## src/rtl/bf_async_master.sv

```systemverilog
// -----------------------------------------------------------------------------
// bf_async_master
//   Initiator for the Blackfin EBIU asynchronous memory protocol. A single
//   read or write taken from the local command port is run through the
//   SETUP / ACCESS / WAIT / HOLD phases. The block drives AMS, ARE, AWE, the
//   address and the data pad, and honours ARDY wait states.
//
// Optional feature (macro BF_ARDY_TIMEOUT_EN):
//   When defined, WAIT gives up after TIMEOUT_CYC clocks of ARDY low. The
//   transaction then leaves through HOLD and responds with rsp_err=1; read
//   data is not captured. When undefined, WAIT never times out and
//   o_rsp_err is tied to 0.
//
// Ports:
//   i_clk, i_rst          rising-edge clock, asynchronous active-low reset
//   i_cmd_valid/o_cmd_ready, i_cmd_wr, i_cmd_bank, i_cmd_addr, i_cmd_wdata
//                         command port (accepted only in IDLE)
//   o_rsp_valid, o_rsp_rdata, o_rsp_err
//                         completion pulse, read data (held), timeout flag
//   o_bus_addr, o_bus_ams, o_bus_are, o_bus_awe, o_bus_dout, o_bus_doe
//                         registered EBIU outputs (strobes are active-low)
//   i_bus_din, i_bus_ardy pad read data, asynchronous ready from responder
// -----------------------------------------------------------------------------
module bf_async_master #(
    parameter int SETUP_CYC   = 2,
    parameter int ACCESS_CYC  = 4,
    parameter int HOLD_CYC    = 1,
    parameter int TIMEOUT_CYC = 255
) (
    input  logic        i_clk,
    input  logic        i_rst,
    input  logic        i_cmd_valid,
    output logic        o_cmd_ready,
    input  logic        i_cmd_wr,
    input  logic [1:0]  i_cmd_bank,
    input  logic [18:0] i_cmd_addr,
    input  logic [15:0] i_cmd_wdata,
    output logic        o_rsp_valid,
    output logic [15:0] o_rsp_rdata,
    output logic        o_rsp_err,
    output logic [18:0] o_bus_addr,
    output logic [3:0]  o_bus_ams,
    output logic        o_bus_are,
    output logic        o_bus_awe,
    output logic [15:0] o_bus_dout,
    output logic        o_bus_doe,
    input  logic [15:0] i_bus_din,
    input  logic        i_bus_ardy
);

    typedef enum logic [2:0] {
        S_IDLE, S_SETUP, S_ACCESS, S_WAIT, S_HOLD
    } state_t;

    state_t      r_state;
    logic [3:0]  r_cnt;
    logic        r_wr;
    logic        r_cmd_ready;
    logic        r_rsp_valid;
    logic [15:0] r_rsp_rdata;
    logic [18:0] r_addr;
    logic [3:0]  r_ams;
    logic        r_are;
    logic        r_awe;
    logic [15:0] r_dout;
    logic        r_doe;
    logic        r_ardy_s1;
    logic        r_ardy_s2;

`ifdef BF_ARDY_TIMEOUT_EN
    localparam int WCW = (TIMEOUT_CYC > 1) ? $clog2(TIMEOUT_CYC) : 1;
    logic [WCW-1:0] r_wcnt;
    logic           r_err;
    assign o_rsp_err = r_err;
`else
    assign o_rsp_err = 1'b0;
`endif

    // ARDY comes from another timing domain; two flops before the FSM sees it.
    always_ff @(posedge i_clk or negedge i_rst) begin
        if (!i_rst) begin
            r_ardy_s1 <= 1'b0;
            r_ardy_s2 <= 1'b0;
        end else begin
            r_ardy_s1 <= i_bus_ardy;
            r_ardy_s2 <= r_ardy_s1;
        end
    end

    always_ff @(posedge i_clk or negedge i_rst) begin
        if (!i_rst) begin
            r_state     <= S_IDLE;
            r_cnt       <= '0;
            r_wr        <= 1'b0;
            r_cmd_ready <= 1'b1;
            r_rsp_valid <= 1'b0;
            r_rsp_rdata <= '0;
            r_addr      <= '0;
            r_ams       <= 4'hF;
            r_are       <= 1'b1;
            r_awe       <= 1'b1;
            r_dout      <= '0;
            r_doe       <= 1'b0;
`ifdef BF_ARDY_TIMEOUT_EN
            r_wcnt      <= '0;
            r_err       <= 1'b0;
`endif
        end else begin
            r_rsp_valid <= 1'b0;
            case (r_state)
                S_IDLE: begin
                    // cmd_ready is high throughout IDLE, so valid alone accepts.
                    if (i_cmd_valid) begin
                        r_wr        <= i_cmd_wr;
                        r_addr      <= i_cmd_addr;
                        r_ams       <= ~(4'b0001 << i_cmd_bank);
                        r_doe       <= i_cmd_wr;
                        if (i_cmd_wr)
                            r_dout  <= i_cmd_wdata;
                        r_cnt       <= 4'(SETUP_CYC - 1);
                        r_cmd_ready <= 1'b0;
                        r_state     <= S_SETUP;
`ifdef BF_ARDY_TIMEOUT_EN
                        r_err       <= 1'b0;
`endif
                    end
                end
                S_SETUP: begin
                    if (r_cnt != 4'd0) begin
                        r_cnt <= r_cnt - 4'd1;
                    end else begin
                        if (r_wr) r_awe <= 1'b0;
                        else      r_are <= 1'b0;
                        r_cnt   <= 4'(ACCESS_CYC - 1);
                        r_state <= S_ACCESS;
                    end
                end
                S_ACCESS: begin
                    if (r_cnt != 4'd0) begin
                        r_cnt <= r_cnt - 4'd1;
                    end else begin
                        r_state <= S_WAIT;
`ifdef BF_ARDY_TIMEOUT_EN
                        r_wcnt  <= '0;
`endif
                    end
                end
                S_WAIT: begin
                    if (r_ardy_s2) begin
                        if (!r_wr)
                            r_rsp_rdata <= i_bus_din;
                        r_are   <= 1'b1;
                        r_awe   <= 1'b1;
                        r_cnt   <= 4'(HOLD_CYC);
                        r_state <= S_HOLD;
                    end
`ifdef BF_ARDY_TIMEOUT_EN
                    // This edge is the TIMEOUT_CYC-th WAIT clock with ARDY low.
                    else if (r_wcnt == WCW'(TIMEOUT_CYC - 1)) begin
                        r_are   <= 1'b1;
                        r_awe   <= 1'b1;
                        r_err   <= 1'b1;
                        r_cnt   <= 4'(HOLD_CYC);
                        r_state <= S_HOLD;
                    end else begin
                        r_wcnt  <= r_wcnt + 1'b1;
                    end
`endif
                end
                S_HOLD: begin
                    if (r_cnt != 4'd0) begin
                        r_cnt <= r_cnt - 4'd1;
                    end else begin
                        r_ams       <= 4'hF;
                        r_doe       <= 1'b0;
                        r_rsp_valid <= 1'b1;
                        r_cmd_ready <= 1'b1;
                        r_state     <= S_IDLE;
                    end
                end
                default: r_state <= S_IDLE;
            endcase
        end
    end

    assign o_cmd_ready = r_cmd_ready;
    assign o_rsp_valid = r_rsp_valid;
    assign o_rsp_rdata = r_rsp_rdata;
    assign o_bus_addr  = r_addr;
    assign o_bus_ams   = r_ams;
    assign o_bus_are   = r_are;
    assign o_bus_awe   = r_awe;
    assign o_bus_dout  = r_dout;
    assign o_bus_doe   = r_doe;

endmodule

```

## config.mk

```make
export PLATFORM = ihp-sg13g2
export DESIGN_NAME = bf_async_master
export DESIGN_NICKNAME = d
export VERILOG_FILES = /design/src/rtl/bf_async_master.sv
export SDC_FILE = /design/constraint.sdc
export NUM_CORES = 1
export LEC_CHECK = 0
export BUFFER_PORTS_ARGS = -buffer_cell sg13g2_buf_4
export CORE_ASPECT_RATIO = 1.25
export CORE_MARGIN = 20
export CORE_UTILIZATION = 25
export CTS_CLUSTER_DIAMETER = 100
export CTS_CLUSTER_SIZE = 5
export DETAILED_ROUTE_END_ITERATION = 6
export GPL_TIMING_DRIVEN = 0
export MAX_ROUTING_LAYER = Metal4
export PLACE_DENSITY_LB_ADDON = 0.08
export SLEW_MARGIN = 5
export SYNTH_ARGS = -nofsm -noshare
export SYNTH_HDL_FRONTEND = slang
export SYNTH_SLANG_ARGS = --single-unit
```

## constraint.sdc

```tcl
create_clock -name i_clk -period 2.4 [get_ports i_clk]
set_input_delay 0 -clock i_clk [delete_from_list [all_inputs] [get_ports i_clk]]
set_output_delay 0 -clock i_clk [all_outputs]
set_load 0.05 [all_outputs]
```

==> impl_metrics.toml, run 1 <==
[global_route]
track_usage = 0.0703
grt_pass1_vias = 2612
grt_overflow = 0
grt_pass1_wl_mm = 18.7
grt_max_degree = 17
antenna_found_initial = 0

[floorplan]
die_y_um = 203
die-area_mm2 = 0.0345
num_rows = 42
io_pins = 119
die_width_um = 170
initial_core_util = 0.257
core_area_mm2 = 0.0207
taps = 0

[route]
drt-vias-per-instance = 5.25
wl_metal3_mm = 6.10
vias = 2299
wl_metal4_um = 56
firstDrtPassIters = 4
drc_errors = 0
drt-total-wl_mm = 12.8
top_layer_used = "Metal4"
antenna_left = 0
wl_metal2_mm = 6.65
routedWlPerCell_um = 29.2
drtIter0Drc = 63

[sta]
fmax_ghz = 0.616
maxSlewHeadroom = 0.835
whs_ns = 0.0518
tns_ns = 0
period_share = 0.677
rsz0062_at_grt = "no"
worstMarginPinSlew_ns = 0.413
drv_fanout = 1
fin_skew_ns = 0.0157
setup_violations = 0
hold_violations = 0
finalCriticalPeriod_ns = 1.62
setup_slack_ns = 0.776
slew_viol_final = 0

[synthesis]
ys_types = 29
syn_nets = 276
ys_top_cells_by_area = "dfrbpq_1 65%, mux2_1 18%, nor2_1 1.6%, a21o_1 1.4%, inv_1 1.3%"
yosysTopAreaCell = "dfrbpq_1"
synth_mux_area_frac = 0.185
ys.flop_type = "dfrbpq_1"
synthesis.area_mm2 = 0.00530
synth_cells = 218
synth_compound_area_frac = 0.0441
synth_simple_gate_area_share = 0.0849
yosysWarnings = 1
avgSynthCellArea_um2 = 24.3
seq_area_frac_synth = 0.647
ys_ff_latch = 70
synthTopCellsByCount = "70 x dfrbpq_1, 54 x mux2_1, 13 x inv_1"
yosys.cell_count.top_type = "dfrbpq_1"
synth-xor-area-share = 0.00548
yosys.area.top_type_share = 0.647
synth_comb_area_leader = "multiplexers"

[pwr]
power_density_mw_per_mm2 = 696
p_sw_mw = 1.87
irDropWorstVdd_v = 0.00965
pwr-share-seq = 0.404
power.internal_mw = 4.29
p_sw_frac = 0.303
combPwrFrac = 0.364
leakagePower_nw = 831
clockPowerShare = 0.232

[run_status]
violations = "fanout limit"
status = "finished with violations"

[setup_path]
path_class = "register to register"
worstSetupStartpointType = "register"
worstSetupEndpointType = "register"
cp.arrival_ns = 1.80
worstPathMaxFanout = 8
crit_required_ns = 2.57

[placement]
io_buffers = 117
gp_congestion = 0.638
hpwl_mm = 9.66
place_ws_ns = 0.746
dp_cells = 356

[cts]
h-tree-depth = 4
clk_pin_slew_ns = 0.03
cts_hold_buf = 55
clkSinkCount = 70
cts_setup_buffers = 0
root_buffer = "buf_8"
cts_buffers = 17
clk_latency_ns = 0.30
cts_resized = 0
cts_buffer_depth = 2
cts_tree = "built"

[layout]
fin_nets = 488
areaGrowthSynthToFinish_pct = 67.0
final_cells = 438
n_antenna_cell = 0
drive_gt1_frac = 0.320
utilization = 0.429
fillers = 1196

[flow_run]
drv_cap = 0

[min_path]
hp-class = "input pin to register"
routing by layer:
| layer | vias to the layer above | global-route usage |
|---|---|---|
| Metal1 | 1250 | - |
| Metal2 | 1037 | 0.121 |
| Metal3 | 12 | 0.0857 |
| Metal4 | 0 | 0 |
| Metal5 | - | - |
cells in the final DEF, fill, tap and decap left out, drive strengths merged:
cell type    instances
nand2                4
nand2b               4
nor4                 6
xor2                 2
a21o                 6
nor3                 6
nand4                1
nand3b               1
nor2                12
dlygate4sd3         55
or2                  4
mux2                54
tielo                1
and2                 3
a22oi                1
buf                164
nor2b                1
dfrbpq              70
o21ai                7
and3                 1
a21oi                6
or3                  1
nand3                1
inv                 23
a221oi               2
or4                  2
power groups by stage:
stage / clock (mW) / combinational (mW) / sequential [mW]
global route: 1.50 / 2.38 / 2.54
CTS: 1.46 / 2.28 / 2.49
global placement: 0 / 2.19 / 2.50
floorplan: 0 / 0.681 / 3.16
finish: 1.43 / 2.24 / 2.49
detailed placement: 0 / 2.21 / 2.50
cells by family (layout without fill, tap and decap cells):
family / Yosys count / in the layout
simple gates: 47 / 47
other cells: 1 / 1
compound gates: 22 / 22
xor+xnor: 2 / 2
buf+inv: 22 / 242
flops: 70 / 70
mux: 54 / 54
sequential cells by signal (all words and copies together) (netlist names), 3 cells and up:
name / cells
o_bus_ams: 4
o_rsp_rdata: 16
r_state: 3
o_bus_dout: 16
o_bus_addr: 19
r_cnt: 4
worst paths after layout:
path | start | to | slack, ns | cells after the start
max | r_state[0] | o_bus_dout[6] | 0.78 | 8
min | i_cmd_valid | r_state[0] | 0.05 | 4
max reg2reg | r_state[0] | o_bus_dout[6] | 0.78 | 8
min reg2reg | r_ardy_s1 | r_ardy_s2 | 0.19 | 0
max in group asynchronous | i_rst | o_bus_are | 1.80 | 4
min in group asynchronous | i_rst | o_rsp_rdata[7] | 0.17 | 3
area by class of cell:
type	instances	area, um2	share of cell area
buffer	9	102	0.0115
clock buffer	17	749	0.0846
clock inverter	10	54.4	0.00615
inverter	13	70.8	0.00799
multi-input combinational	125	1690	0.191
sequential	70	3430	0.387
tie	1	7.26	0.000820
timing repair buffer	193	2750	0.310
critical path, stage by stage (launching register included):
cell      delay, ns
dfrbpq_1       0.21
nor2b_1        0.17
and2_1         0.18
and2_1         0.11
buf_2          0.08
buf_1          0.22
buf_8          0.14
buf_1          0.20
mux2_1         0.21
per-stage QoR:
step / power, mW / cell area, um2
2_1_floorplan: 3.85 / 5300
3_3_place_gp: 4.70 / 7000
3_5_place_dp: 4.72 / 7150
4_1_cts: 6.23 / 8850
5_1_grt: 6.42 / 8850
6_report: 6.16 / 8850
Note: power is estimated with default switching activity, not from simulation.
==> run 2, diff against run 1 <==
- clock period: 2.4 -> 1.5 ns (I/O delays scaled with it)
==> run 2 against run 1 <==
The flow still finishes with violations (fanout limit). Clock power is 59% higher. Sequential share of layout area is 0.079 points lower. Setup slack worse by 0.70 ns. Critical endpoint is now o_bus_ams[2]. Largest power group unchanged.
==> impl_metrics.toml, run 2 (synthesized netlist as in run 1, its figures left out) <==
[run_status]
status = "finished with violations"
violations = "fanout limit"

[setup_path]
worstSetupEndpointType = "register"
worstSetupStartpointType = "register"
max_stage_delay_ns = 0.38
crit_required_ns = 1.69
crit_chain = "buf_2 -> buf_1 -> nand2b_1 -> nor2_2 -> nor4_1 -> dlygate4sd3_1 -> a21o_1"
slowest_stage = "dlygate4sd3_1"
cp.arrival_ns = 1.61
worstPathMaxFanout = 8
reg2regPathDepth = 7
path_class = "register to register"

[sta]
hold_violations = 0
fmax_ghz = 0.702
period_share = 0.949
drv_fanout = 1
rsz0062_at_grt = "no"
setup_violations = 0
worstMarginPinSlew_ns = 0.257
fin_skew_ns = 0.0158
maxSlewHeadroom = 0.897
slew_viol_final = 0
finalCriticalPeriod_ns = 1.42

[route]
firstDrtPassIters = 4
drt-vias-per-instance = 5.26
drc_errors = 0
routedWlPerCell_um = 29.2
wl_metal3_mm = 6.13
wl_metal4_um = 133
wl_metal2_mm = 6.58
drtIter0Drc = 58
antenna_left = 0
vias = 2307
drt-total-wl_mm = 12.8

[cts]
clk_latency_ns = 0.30
clk_pin_slew_ns = 0.03
cts_buffer_depth = 2
cts_tree = "built"
cts_buffers = 17
clkSinkCount = 70
root_buffer = "buf_8"
h-tree-depth = 4

[global_route]
grt_overflow = 0
grt_pass1_wl_mm = 18.8
antenna_found_initial = 0
grt_max_degree = 17
track_usage = 0.0706
grt_pass1_vias = 2615

[layout]
drive_gt1_frac = 0.328
fin_nets = 489
finalInstanceArea_mm2 = 0.00887
largest_register_ffs = 19
n_antenna_cell = 0
final_cell_mix = "117 x buf_4, 70 x dfrbpq_1, 55 x dlygate4sd3_1"
final_cells = 439
layout_commonest_cell = "buf_4"
areaGrowthSynthToFinish_pct = 67.4

[pwr]
power_density_mw_per_mm2 = 1110
power.internal_mw = 6.87
combPwrFrac = 0.364
pwr-share-seq = 0.404
irDropWorstVdd_v = 0.0155
p_sw_mw = 2.99
leakagePower_nw = 829
clockPowerShare = 0.231
p_sw_frac = 0.304

[placement]
post_dp_cell_area_mm2 = 0.00715
gp_congestion = 0.638
dp_cells = 356
io_buffers = 117
hpwl_mm = 9.66

[min_path]
hold-path-cell-count = 4
hp-class = "input pin to register"

[floorplan]
core_area_mm2 = 0.0207
num_rows = 42
die-area_mm2 = 0.0345
die_width_um = 170
initial_core_util = 0.257
die_y_um = 203
taps = 0
io_pins = 119

[flow_run]
drv_cap = 0
[run 2: final timing paths]
| path | slack, ns | startpoint | to |
|---|---|---|---|
| worst max-delay path | 0.08 | r_state[2] | o_bus_ams[2] |
| worst min-delay path | 0.03 | i_cmd_valid | r_state[0] |
| worst max register to register | 0.08 | r_state[2] | o_bus_ams[2] |
| worst min register to register | 0.19 | r_ardy_s1 | r_ardy_s2 |
| max in group asynchronous | 0.91 | i_rst | o_bus_dout[1] |
| min in group asynchronous | 0.17 | i_rst | o_rsp_rdata[7] |
[run 2: layout make-up]
cell class	count	area [um2]
fillers	1197	11800
inverters	13	70.8
multi-input cells	125	1700
flip-flops and latches	70	3430
plain buffers	9	102
clock buffers	17	749
clock inverters	10	54.4
repair buffers	194	2760
tie cells	1	7.26
[run 2: layer usage]
| metal | up-vias | part of all wire | global-route usage |
|---|---|---|---|
| Metal1 | 1255 | - | - |
| Metal2 | 1031 | 0.51 | 0.121 |
| Metal3 | 21 | 0.48 | 0.0861 |
| Metal4 | 0 | 0.010 | 0 |
| Metal5 | - | 0 | - |
[run 2: power by group through the flow]
stage	registers, mW	logic [mW]	clock network (mW)
2_1_floorplan	5.06	1.09	0
5_1_grt	4.06	3.81	2.40
4_1_cts	3.99	3.65	2.33
6_report	3.99	3.59	2.28
3_3_place_gp	4.00	3.51	0
3_5_place_dp	4.01	3.54	0
[run 2: timing repair]
item	in CTS	in global routing
hold buffers	55	0
setup endpoints to repair	16	8
gates resized for setup	2	2
setup buffers	1	0
pin swaps	1	0
endpoints found under the hold margin	56	0
[run 2: critical path: cells and delay by family, from the launching register on]
kind | cells | cell delay (ns)
flops | 1 | 0.20
buf+inv | 3 | 0.65
compound gates | 1 | 0.10
simple gates | 3 | 0.39
[run 2: metrics by stage]
| step | setup WS, ns | power (mW) | utilization | hold WS, ns | TNS [ns] |
|---|---|---|---|---|---|
| 2_1_floorplan | 0.449 | 6.15 | - | 0.0322 | 0 |
| 3_3_place_gp | 0.175 | 7.51 | 0.339 | 0.0930 | 0 |
| 3_5_place_dp | -0.154 | 7.54 | 0.346 | 0.0939 | -1.55 |
| 4_1_cts | 0.0195 | 9.97 | 0.429 | 0.0260 | 0 |
| 5_1_grt | 0.00995 | 10.3 | 0.430 | 0.0192 | 0 |
| 6_report | 0.0765 | 9.86 | 0.430 | 0.0276 | 0 |
==> run 3, diff against run 2 <==
- HOLD_SLACK_MARGIN: default -> 0.08
==> run 3 against run 2 <==
The flow still finishes with violations (fanout limit). Combinational power about the same. Sequential power about the same. Clock power about the same. Worst hold slack improved by 0.14 ns. Register-to-register slack about the same. Sequential share of layout area decreased by 0.14 points. Critical endpoint unchanged.
==> impl_metrics.toml, run 3 (synthesized netlist as in run 1, its figures left out) <==
[cts]
clkSinkCount = 70
h-tree-depth = 4
cts_buffers = 17
clk_pin_slew_ns = 0.03
cts_tree = "built"
clk_latency_ns = 0.30
cts_buffer_depth = 2
root_buffer = "buf_8"

[global_route]
grt_max_degree = 17
grt_overflow = 0
track_usage = 0.0707
grt_pass1_vias = 2620
grt_pass1_wl_mm = 18.8
antenna_found_initial = 0

[floorplan]
die-area_mm2 = 0.0345
io_pins = 119
core_area_mm2 = 0.0207
taps = 0
die_y_um = 203
initial_core_util = 0.257
die_width_um = 170
num_rows = 42

[sta]
fmax_ghz = 0.702
hold_violations = 0
setup_violations = 0
worstMarginPinSlew_ns = 0.257
fin_skew_ns = 0.0158
rsz0062_at_grt = "no"
slew_viol_final = 0
maxSlewHeadroom = 0.897
drv_fanout = 1
finalCriticalPeriod_ns = 1.42
period_share = 0.949
setup_slack_ns = 0.0760

[setup_path]
worstPathMaxFanout = 8
worstSetupEndpointType = "register"
r2r-start = "r_state[2]"
worstSetupStartpointType = "register"
worstSetupStartpoint = "r_state[2]"
path_class = "register to register"
cp.arrival_ns = 1.61
crit_required_ns = 1.69
reg2regPathDepth = 7

[placement]
dp_cells = 356
io_buffers = 117
place_ws_ns = -0.154
hpwl_mm = 9.66
gp_congestion = 0.638

[run_status]
status = "finished with violations"
violations = "fanout limit"

[layout]
fillers = 1198
areaGrowthSynthToFinish_pct = 68.0
largest_register_ffs = 19
drive_gt1_frac = 0.327
final_cells = 441
final_cell_mix = "117 x buf_4, 70 x dfrbpq_1, 57 x dlygate4sd3_1"
n_antenna_cell = 0
layout_commonest_cell = "buf_4"
fin_nets = 491

[route]
firstDrtPassIters = 4
antenna_left = 0
drt-total-wl_mm = 12.9
routedWlPerCell_um = 29.2
vias = 2311
drt-vias-per-instance = 5.24
drc_errors = 0
drtIter0Drc = 60

[pwr]
power_density_mw_per_mm2 = 1110
irDropWorstVdd_v = 0.0155
totalPowerFinal_mw = 9.88
leakagePower_nw = 827

[flow_run]
drv_cap = 0

[min_path]
hp-class = "input pin to async pin"
## run 3: metrics by stage
stage | area (um2) | setup TNS, ns | utilization | hold slack, ns
after CTS | 8900 | 0 | 0.431 | 0.168
after detailed placement | 7150 | -1.55 | 0.346 | 0.0939
after floorplan | 5300 | 0 | - | 0.0322
after global placement | 7000 | 0 | 0.339 | 0.0930
final | 8910 | 0 | 0.431 | 0.169
after global routing | 8910 | 0 | 0.431 | 0.166
## run 3: path summary, 6_finish.rpt
check                                 end  slack (ns)
max in group asynchronous   o_bus_dout[1]        0.91
hold / removal             o_rsp_rdata[7]        0.17
setup reg to reg             o_bus_ams[2]        0.08
hold reg to reg                 r_ardy_s2        0.19
min in group i_clk              r_ardy_s1        0.18
setup / recovery             o_bus_ams[2]        0.08
## run 3: layer usage
layer   global-route usage  up-vias  routed length (um)
Metal5                   -        -                   0
Metal2               0.122     1031                6590
Metal4                   0        0                 131
Metal3              0.0861       21                6130
Metal1                   -     1259                   -
## run 3: final cells by class
cell class	instances	area, um2	share of cell area
clock buffers	17	749	0.0841
repair buffers	196	2790	0.314
inverters	13	70.8	0.00795
clock inverters	10	54.4	0.00611
flip-flops and latches	70	3430	0.385
multi-input cells	125	1700	0.191
tie cells	1	7.26	0.000815
plain buffers	9	102	0.0114
## run 3: repair_timing
item | in CTS | in global routing
setup buffers | 1 | 0
resized for setup | 2 | 2
pin swaps | 1 | 0
endpoints found under the hold margin | 59 | 0
hold buffers | 57 | 0
setup endpoints to repair | 16 | 8
## run 3: critical path, stage by stage (launching register included)
cell           delay [ns]
dfrbpq_1             0.20
buf_2                0.10
buf_1                0.17
nand2b_1             0.19
nor2_2               0.13
nor4_1               0.07
dlygate4sd3_1        0.38
a21o_1               0.10
## run 3: power breakdown
| group | total, mW | switching, mW | internal (mW) |
|---|---|---|---|
| Sequential | 3.99 | 0.305 | 3.68 |
| Clock | 2.28 | 0.667 | 1.61 |
| Combinational | 3.61 | 2.02 | 1.59 |
